`src/rtl/reset_sequencer.sv`:
```
// Staged reset release: after rst (or a soft restart) all stage resets are held for
// HOLD_CYCLES, then released one at a time, each waiting for its ack or a timeout.
// Define RESET_SEQ_ACK_EN to enable the stage_ack handshake; otherwise every stage
// waits a fixed ACK_TIMEOUT cycles and err_timeout stays 0.
module reset_sequencer #(
    parameter int N_STAGES    = 3,
    parameter int HOLD_CYCLES = 16,
    parameter int ACK_TIMEOUT = 1024
) (
    input  logic                pclk,
    input  logic                rst,
    input  logic                soft_rst_req,
    input  logic [N_STAGES-1:0] stage_ack,
    output logic [N_STAGES-1:0] rst_out,
    output logic                seq_busy,
    output logic                seq_done,
    output logic                err_timeout
);

    localparam int CNT_MAX = (HOLD_CYCLES > ACK_TIMEOUT) ? HOLD_CYCLES : ACK_TIMEOUT;
    localparam int CNT_W   = $clog2(CNT_MAX) + 1;
    localparam int K_W     = $clog2(N_STAGES) + 1;

    localparam logic [CNT_W-1:0]    HOLD_LAST    = CNT_W'(HOLD_CYCLES - 1);
    localparam logic [CNT_W-1:0]    TIMEOUT_LAST = CNT_W'(ACK_TIMEOUT - 1);
    localparam logic [K_W-1:0]      K_LAST       = K_W'(N_STAGES - 1);
    localparam logic [N_STAGES-1:0] STAGE0_MASK  = N_STAGES'(1);
    localparam logic [N_STAGES-1:0] ALL_ONES     = {N_STAGES{1'b1}};

    typedef enum logic [1:0] {
        ST_ASSERT = 2'd0,
        ST_WAIT   = 2'd1,
        ST_RUN    = 2'd2
    } state_t;

    state_t              state_reg, state_next;
    logic [CNT_W-1:0]    cnt_reg, cnt_next;
    logic [K_W-1:0]      k_reg, k_next;
    logic [N_STAGES-1:0] rst_out_reg, rst_out_next;
    logic                busy_reg, busy_next;
    logic                done_reg, done_next;
    logic                err_reg, err_next;

    // One-hot decode of the stage currently awaiting its ack.
    logic [N_STAGES-1:0] stage_sel;
    genvar gi;
    generate
        for (gi = 0; gi < N_STAGES; gi++) begin : g_sel
            assign stage_sel[gi] = (k_reg == K_W'(gi));
        end
    endgenerate

    logic ack_hit;
    logic timeout_hit;
    logic advance;

`ifdef RESET_SEQ_ACK_EN
    assign ack_hit = |(stage_ack & stage_sel);
`else
    logic unused_stage_ack;
    assign unused_stage_ack = ^stage_ack;
    assign ack_hit          = 1'b0;
`endif

    assign timeout_hit = (cnt_reg == TIMEOUT_LAST);
    assign advance     = ack_hit | timeout_hit;

    always_ff @(posedge pclk or posedge rst) begin
        if (rst) begin
            state_reg   <= ST_ASSERT;
            cnt_reg     <= '0;
            k_reg       <= '0;
            rst_out_reg <= ALL_ONES;
            busy_reg    <= 1'b1;
            done_reg    <= 1'b0;
            err_reg     <= 1'b0;
        end else begin
            state_reg   <= state_next;
            cnt_reg     <= cnt_next;
            k_reg       <= k_next;
            rst_out_reg <= rst_out_next;
            busy_reg    <= busy_next;
            done_reg    <= done_next;
            err_reg     <= err_next;
        end
    end

    always_comb begin
        state_next   = state_reg;
        cnt_next     = cnt_reg + CNT_W'(1);
        k_next       = k_reg;
        rst_out_next = rst_out_reg;
        busy_next    = busy_reg;
        done_next    = done_reg;
        err_next     = err_reg;

        case (state_reg)
            ST_ASSERT: begin
                if (cnt_reg == HOLD_LAST) begin
                    rst_out_next = rst_out_reg & ~STAGE0_MASK;
                    k_next       = '0;
                    cnt_next     = '0;
                    state_next   = ST_WAIT;
                end
            end
            ST_WAIT: begin
                if (advance) begin
`ifdef RESET_SEQ_ACK_EN
                    // A simultaneous ack wins over the timeout, so no error then.
                    if (!ack_hit) begin
                        err_next = 1'b1;
                    end
`endif
                    cnt_next = '0;
                    if (k_reg == K_LAST) begin
                        state_next = ST_RUN;
                        done_next  = 1'b1;
                        busy_next  = 1'b0;
                    end else begin
                        k_next       = k_reg + K_W'(1);
                        rst_out_next = rst_out_reg & ~(stage_sel << 1);
                    end
                end
            end
            ST_RUN: begin
                cnt_next = cnt_reg;
                if (soft_rst_req) begin
                    rst_out_next = ALL_ONES;
                    done_next    = 1'b0;
                    busy_next    = 1'b1;
                    err_next     = 1'b0;
                    cnt_next     = '0;
                    k_next       = '0;
                    state_next   = ST_ASSERT;
                end
            end
            default: begin
                state_next = ST_ASSERT;
                cnt_next   = '0;
            end
        endcase
    end

    assign rst_out     = rst_out_reg;
    assign seq_busy    = busy_reg;
    assign seq_done    = done_reg;
    assign err_timeout = err_reg;

endmodule
```
`config.mk`:
```
export PLATFORM = asap7
export DESIGN_NAME = reset_sequencer
export DESIGN_NICKNAME = d
export VERILOG_FILES = /design/src/rtl/reset_sequencer.sv
export SDC_FILE = /design/constraint.sdc
export NUM_CORES = 1
export LEC_CHECK = 0
export ABC_AREA = 1
export BUFFER_PORTS_ARGS = -buffer_cell BUFx3_ASAP7_75t_R
export CORE_MARGIN = 1
export CORE_UTILIZATION = 57
export CORNER = TC
export DETAILED_ROUTE_END_ITERATION = 8
export GPL_TIMING_DRIVEN = 0
export PLACE_DENSITY = 0.78
export SETUP_SLACK_MARGIN = 40.0
export SYNTH_ARGS = -nofsm -noshare
export SYNTH_HDL_FRONTEND = slang
export SYNTH_SLANG_ARGS = --single-unit
```
`constraint.sdc`:
```
# times in ps, capacitances in fF
create_clock -name pclk -period 295 [get_ports pclk]
set_input_delay 73.75 -clock pclk [delete_from_list [all_inputs] [get_ports pclk]]
set_output_delay 73.75 -clock pclk [all_outputs]
set_load 1 [all_outputs]
```
==> results of run 1 <==
tightest hold or removal path, cell delays in order:
cell     delay, ps
BUFx3           15
NAND2x1         16
OAI21x1         10
per-layer routing:
| metal | wire, µm | track usage | vias to the layer above | share of wire |
|---|---|---|---|---|
| M3 | 218 | 0.169 | 64 | 0.56 |
| M2 | 135 | 0.142 | 841 | 0.35 |
| M6 | 0 | 0 | 0 | 0 |
| M5 | 7 | 0.0206 | 0 | 0.018 |
| M4 | 27 | 0.0178 | 11 | 0.069 |
| M7 | 0 | 0 | - | 0 |
| M1 | - | - | 612 | - |
through the flow:
step / utilization / setup WS (ps)
3_5_place_dp: 0.677 / 29.7
5_1_grt: 0.753 / 33.6
3_3_place_gp: 0.677 / 34.3
6_report: 0.753 / 41.9
2_1_floorplan: - / 49.2
4_1_cts: 0.711 / 39.7
final timing paths:
kind,from,end,slack [ps],depth (start not counted)
min in group asynchronous,rst,k_reg[1],67,2
max in group asynchronous,rst,seq_busy,150,2
worst min register to register,seq_done,seq_done,55,1
worst max register to register,cnt_reg[4],k_reg[2],42,8
worst min-delay path,soft_rst_req,seq_busy,48,3
worst max-delay path,cnt_reg[4],k_reg[2],42,8
area by class of cell:
cell class,count,area (µm²),share of cell area
plain buffers,6,0.671,0.0241
clock buffers,4,0.292,0.0105
inverters,26,1.28,0.0462
multi-input cells,109,12.3,0.445
flip-flops and latches,21,7.96,0.287
well taps,44,1.28,0.0462
tie cells,22,0.962,0.0346
repair buffers,32,2.97,0.107
timing repair:
| action | 4_1_cts | 5_1_grt |
|---|---|---|
| pin swaps | 5 | 10 |
| endpoints found under the hold margin | 0 | 0 |
| setup buffers | 8 | 17 |
| gates resized for setup | 1 | 1 |
| endpoints found under the setup margin | 9 | 11 |
layout by cell type, fill, tap and decap left out:
cell type and instances:
AND3x1 3, OAI22x1 1, AND2x2 3, AND2x4 1, OAI21x1 11, NOR2x2 9, INVx3 1, OR3x1 3
BUFx3 30, OA21x2 2, BUFx2 6, DFFASRHQNx1 21, AND3x4 1, NAND3x2 1, AO21x2 1, INVx5 2
AOI211x1 1, BUFx6f 6, OA211x2 1, TIEHIx1 21, INVx1 23, NAND3x1 3, AOI21x1 13, NAND2x1 18
AO21x1 7, TIELOx1 1, AND3x2 1, NOR2x1 16, AO32x1 3, XNOR2x2 1, NOR3x1 5, NAND2x2 4
cell families (layout without fill, tap and decap cells):
group | after synthesis | after routing | synth area share
simple gates | 68 | 68 | 0.339
compound gates | 40 | 40 | 0.203
buf+inv | 32 | 68 | 0.0880
flops | 21 | 21 | 0.359
other cells | 2 | 22 | 0.00394
xor+xnor | 1 | 1 | 0.00722
power by group through the flow:
stage / clock, µW / combinational, µW / sequential [µW]
4_1_cts: 39.9 / 4.84 / 52.8
5_1_grt: 42.3 / 5.33 / 52.7
3_3_place_gp: 0 / 4.78 / 54.7
6_report: 39.0 / 4.90 / 52.8
3_5_place_dp: 0 / 4.83 / 54.7
2_1_floorplan: 0 / 3.74 / 54.7
==> impl_metrics.toml, run 1 <==
[cts]
cts_root_buf = "BUFx2"
clock_latency_ps = 47
htreeDepth = 1
numCtsBuffers = 3
cts_tree = "done"
clk_pin_slew_ps = 35
cts.sinks = 21
cts_buffer_depth = 2
hold_buffers = 0

[floorplan]
die_h_um = 8.24
placementRows = 22
die-area_um2 = 67.9
die_w_um = 8.24
io_pins = 12
core-area_um2 = 36.9
initial_core_util = 0.602

[setup_path]
crit_slowest_cell = "DFFASRHQNx1"
crit_top_cell = "NAND2x1"
crit_family = "simple AND/OR/NAND/NOR gates"
path_class = "register to register"
crit_path_end_kind = "register"
crit_arrival_ps = 284
startpoint_type = "register"
cp.required_ps = 326
cp_num_buf_inv = 1
path_cells = "BUFx3 > NAND2x1 > NOR2x1 > NAND2x1 > OAI21x1 > NAND2x2 > NOR3x1 > NOR2x2"
path_max_fanout = 5
max_stage_delay_ps = 82

[synth]
synth_common_cells = "INVx1, DFFASRHQNx1, NAND2x1"
synth_top_area_share = 0.359
syn_inst = 164
yosysMostFrequentCell = "INVx1"
synth_cell_type_count = 30
dominantRegCellSynth = "DFFASRHQNx1"
yosysWarnings = 1
async_reset_ff_frac = 1.00
netlist_top_cells_area = "DFFASRHQNx1, NAND2x1, AOI21x1"
synth-seq-area-share = 0.359
synth-seq-cells = 21
synthesis.area_um2 = 22.2
yosys.area.top_type = "DFFASRHQNx1"
syn_area_per_cell_um2 = 0.135

[global_route]
grt_pass1_wl_um = 624
grt_overflow_total = 0
grt_max_degree = 22
grtUsageTotal = 0.0726
grt_pass1_vias = 1392

[timing]
tightest_slew_ps = 192
holdWs_ps = 47.8
fin_crit_ps = 253
finalHoldViolCount = 0
setup_viol = 0
fin_tns_setup_ps = 0
max_freq_mhz = 3950
rsz0062_at_grt = "true"
slew_headroom = 0.400
post-route-period-util = 0.858
fin_worst_skew_ps = 3.70
timing.final.max_slew_violations = 0

[final_layout]
stdcell_count = 264
areaGrowthSynthToFinish_pct = 25.1
n_antenna_cell = 0
fill_cells = 192
layout.nets = 227
drive_gt1_frac = 0.318
fin_area_um2 = 27.8
largest_reg_flops = 11

[status]
status = "completed"

[placed_design]
dpl.hpwl_um = 278
portBuffers = 7
dp.cells = 235
placed_area_um2 = 25.0
place.gp.congestion = 0.509

[power_and_ir_drop]
power_frac_seq = 0.546
p_per_area_nw_per_um2 = 3480
p_int_uw = 67.4
power_uw = 96.7
swShare = 0.303
p_comb_frac = 0.051
p_leak_uw = 0.0283
power.switching_uw = 29.3
max-vdd-ir-drop_v = 0.00189
p_clk_frac = 0.403

[routing]
via_count = 1528
drt_iter0_markers = 37
wirelength_um = 389
drt_pass1_iterations = 3
drc_errors = 0
drtAntennaViolNets = 0
viasPerCell = 5.79
avgRoutedWirePerCell_um = 1.47

[worst_hold_path]
worstHoldPathType = "input port to register"

[flow_run]
cap_viol_max_count = 0
(Power assumes the default switching activity.)
==> run 2: changes to the inputs <==
Settings changed: MAX_ROUTING_LAYER set to M5, REMOVE_ABC_BUFFERS set to 1.
==> run 2 against run 1 <==
Utilization up 0.71 points; critical path depth grew 1; count of clock-buffer cells in the layout down 1; flip-flop and latch count is the same; largest cell class unchanged; critical path type unchanged; highest routed layer unchanged.
==> impl_metrics.toml, run 2 (synthesis gave the netlist of run 1 again) <==
[timing]
fin_tns_setup_ps = 0
max_freq_mhz = 4000
fin_worst_skew_ps = 5.89
tightest_slew_ps = 193
holdWs_ps = 42.5
finalHoldViolCount = 0
post-route-period-util = 0.848
rsz0062_at_grt = "true"
timing.final.max_slew_violations = 0
setup_viol = 0
slew_headroom = 0.397
fin_crit_ps = 250

[routing]
avgRoutedWirePerCell_um = 1.40
drt_iter0_markers = 19
drtAntennaViolNets = 0
drc_errors = 0
drt_pass1_iterations = 2
via_count = 1539
viasPerCell = 5.81
wirelength_um = 370

[setup_path]
path_max_fanout = 4
startpoint_type = "register"
max_stage_delay_ps = 84
path_cells = "BUFx3 > NAND2x1 > NOR2x1 > NAND2x1 > OAI21x1 > NAND2x2 > BUFx6f > OAI21x1 > NAND2x1"
crit_top_cell = "NAND2x1"
crit_path_end_kind = "register"
crit_arrival_ps = 283
crit_slowest_cell = "DFFASRHQNx1"
cp.required_ps = 328
path_class = "register to register"

[floorplan]
die-area_um2 = 67.9
io_pins = 12
core-area_um2 = 36.9
initial_core_util = 0.602
die_h_um = 8.24
placementRows = 22
die_w_um = 8.24

[global_route]
grt_overflow_total = 0
grtUsageTotal = 0.0923
grt_max_degree = 22
grt_pass1_vias = 1462
grt_pass1_wl_um = 623

[final_layout]
n_antenna_cell = 0
largest_reg_flops = 11
layout.nets = 228
postLayoutCoreUtil = 0.760
final_common_cell = "BUFx3"
final_cell_mix = "BUFx3, INVx1, DFFASRHQNx1, TIEHIx1, NAND2x1"
drive_gt1_frac = 0.326
areaGrowthSynthToFinish_pct = 26.3

[power_and_ir_drop]
p_per_area_nw_per_um2 = 3490
power_uw = 97.8
max-vdd-ir-drop_v = 0.00151
p_leak_uw = 0.0288

[placed_design]
dpl.hpwl_um = 258
place.gp.congestion = 0.543
portBuffers = 7

[cts]
cts_root_buf = "BUFx2"
htreeDepth = 1
cts_buffer_depth = 2
hold_buffers = 0
numCtsBuffers = 3
clk_pin_slew_ps = 41
cts_tree = "done"
cts.sinks = 21
clock_latency_ps = 50

[status]
status = "completed"

[flow_run]
cap_viol_max_count = 0

[worst_hold_path]
worstHoldPathType = "input port to register"
[run 2: cell types whose count changed in the layout (fill, tap and decap cells not counted), sizes merged]
cell / delta
INV: +1
[run 2: critical path: cells and delay by family, from the launching register on]
kind                   cells  cell delay [ps]
buffers and inverters      2               53
and+or+nand+nor            5               71
DFF                        1               84
AOI/OAI and AO/OA          2               25
[run 2: power breakdown]
group | switching [µW] | total, µW | internal [µW]
logic | 4.08 | 4.68 | 0.577
clock network | 28.2 | 40.5 | 12.2
registers | 0 | 52.7 | 52.7
[run 2: path summary, 6_finish.rpt]
kind / start / endpoint / slack [ps] / cells after the start
min reg2reg: seq_done / seq_done / 54 / 1
min: soft_rst_req / rst_out[0] / 43 / 3
max in group asynchronous: rst / rst_out[2] / 154 / 2
max reg2reg: cnt_reg[7] / rst_out[0] / 45 / 9
max: cnt_reg[7] / rst_out[0] / 45 / 9
min in group asynchronous: rst / cnt_reg[0] / 63 / 2
[run 2: layout make-up]
cell class | instances | area (µm²)
Tie cell | 22 | 0.962
Clock buffer | 3 | 0.219
Timing Repair Buffer | 39 | 3.70
Fill cell | 176 | 8.85
Multi-Input combinational cell | 109 | 12.5
Inverter | 26 | 1.28
Sequential cell | 21 | 7.96
Tap cell | 44 | 1.28
Clock inverter | 1 | 0.0875
[run 2: per-layer routing]
metal | global-route usage | wire (µm)
M2 | 0.150 | 138
M5 | 0.0200 | 9
M3 | 0.160 | 204
M7 | - | 0
M6 | - | 0
M4 | 0.0111 | 17
[run 2: metrics by stage]
| step | setup WS (ps) | std cells | instance area, µm² |
|---|---|---|---|
| global route | 33.3 | 265 | 28.0 |
| finish | 44.7 | 265 | 28.0 |
| global placement | 13.0 | 229 | 24.3 |
| floorplan | 34.1 | 178 | 22.4 |
| CTS | 38.9 | 248 | 26.2 |
| detailed placement | 12.3 | 229 | 24.3 |
[run 2: repair_timing]
item / 4_1_cts / 5_1_grt
pin swaps: 4 / 11
setup endpoints to repair: 14 / 11
setup buffers: 15 / 17
gates resized for setup: 0 / 4
hold endpoints to repair: 0 / 0
==> run 3: changes to the inputs <==
Settings changed: CORE_UTILIZATION 57 to 54, PLACE_DENSITY 0.78 to 0.77.
Clock period 295 ps to 225 ps, I/O delays scaled along.
==> run 3 against run 2 <==
The flow now finishes with violations (setup timing); non-clock buffer count is 13 higher; fmax is 1.4% higher; global-route usage is 0.96 points higher; via count is 2.6% higher; largest cell class unchanged; highest routed layer unchanged.
==> impl_metrics.toml, run 3 (synthesis gave the netlist of run 1 again) <==
[final_layout]
final_common_cell = "BUFx3"
drive_gt1_frac = 0.380
largest_reg_flops = 11
fill_cells = 180
stdcell_count = 280
areaGrowthSynthToFinish_pct = 32.9
final_cell_mix = "BUFx3, DFFASRHQNx1, TIEHIx1, INVx1, NAND2x1"
layout.nets = 241
n_antenna_cell = 0

[flow_run]
cap_viol_max_count = 0

[setup_path]
path_cells = "INVx5 > NAND2x2 > INVx5 > OAI21x1 > NAND2x2 > BUFx6f > OAI21x1 > NAND2x1"
cp.required_ps = 261
path_class = "register to register"
crit_arrival_ps = 283
crit_slowest_cell = "DFFASRHQNx1"
path_max_fanout = 4
crit_path_end_kind = "register"
startpoint_type = "register"
max_stage_delay_ps = 91

[timing]
rsz0062_at_grt = "true"
max_freq_mhz = 4050
fin_worst_skew_ps = 5.11
fin_crit_ps = 247
timing.final.max_slew_violations = 0
fin_tns_setup_ps = -190
tightest_slew_ps = 197
finalHoldViolCount = 0
setup_viol = 13
slew_headroom = 0.386
post-route-period-util = 1.10
layout_setup_ws_ps = -21.8

[cts]
cts.sinks = 21
numCtsBuffers = 3
cts_tree = "done"
cts_root_buf = "BUFx2"
htreeDepth = 1
cts_buffer_depth = 2
clock_latency_ps = 50
hold_buffers = 0
clk_pin_slew_ps = 40

[routing]
drt_iter0_markers = 19
drc_errors = 0
viasPerCell = 5.64
avgRoutedWirePerCell_um = 1.44
wirelength_um = 403
via_count = 1579
drtAntennaViolNets = 0
drt_pass1_iterations = 2

[global_route]
grtUsageTotal = 0.102
grt_use_m2 = 0.154
grtUsagem3 = 0.177
grt_max_degree = 22
grt_overflow_total = 0
grt_pass1_wl_um = 687
use_m4 = 0.0126
grt_pass1_vias = 1593
busiest_layer = "M3"

[power_and_ir_drop]
p_leak_uw = 0.0319
p_per_area_nw_per_um2 = 4350
max-vdd-ir-drop_v = 0.00215

[floorplan]
core-area_um2 = 39.6
placementRows = 23
die_w_um = 8.41
initial_core_util = 0.561
die-area_um2 = 70.8
die_h_um = 8.41
io_pins = 12

[placed_design]
dp.cells = 231
place.gp.congestion = 0.539
portBuffers = 7
dpl.hpwl_um = 266

[status]
violations = "setup timing"
status = "finished, violations left"

[worst_hold_path]
worstHoldPathType = "input port to register"
[run 3: repair_timing]
action	CTS	global route
gates resized for setup	14	0
pin swaps	24	9
setup buffers	40	5
cloned	0	0
setup endpoints to repair	26	26
[run 3: path summary, 6_finish.rpt]
path,from,end,slack (ps),cells after the start
min,soft_rst_req,seq_busy,24,3
min reg2reg,seq_done,seq_done,69,2
min in group asynchronous,rst,cnt_reg[1],48,2
max reg2reg,state_reg[0],rst_out[0],-22,8
max in group asynchronous,rst,rst_out[1],99,2
max,state_reg[0],rst_out[0],-22,8
[run 3: metrics by stage]
step	area, µm²	power [µW]	setup WS, ps	hold WS (ps)	utilization
finish	29.5	128	-21.8	24.3	0.746
global route	29.5	133	-28.7	22.2	0.746
global placement	24.4	77.7	-56.2	56.3	0.616
detailed placement	24.4	77.8	-59.1	57.2	0.616
CTS	29.1	129	-19.0	23.0	0.735
floorplan	22.4	76.4	-35.9	55.0	-
[run 3: metal layers]
layer | wire (µm) | vias to the layer above
M7 | 0 | -
M6 | 0 | 0
M5 | 17 | 0
M4 | 19 | 15
M3 | 223 | 63
M2 | 142 | 862
M1 | - | 639
[run 3: cell type report]
class	count	area (µm²)	area share
multi-input cells	109	12.7	0.430
well taps	46	1.34	0.0455
clock buffers	3	0.219	0.00741
inverters	26	1.34	0.0455
flip-flops and latches	21	7.96	0.270
tie cells	22	0.962	0.0326
clock inverters	1	0.0875	0.00296
repair buffers	52	4.90	0.166
[run 3: power by group]
part | internal (µW) | switching (µW)
clock | 16.0 | 37.1
combinational | 0.757 | 5.44
sequential | 69.1 | 0
total | 85.9 | 42.6
[run 3: worst max-delay path, delay by kind of cell, from the launching register on]
family / cells / cell delay, ps
flip-flops: 1 / 91
buffers and inverters: 3 / 53
AO/OA/AOI/OAI: 2 / 31
AND/OR/NAND/NOR: 3 / 56
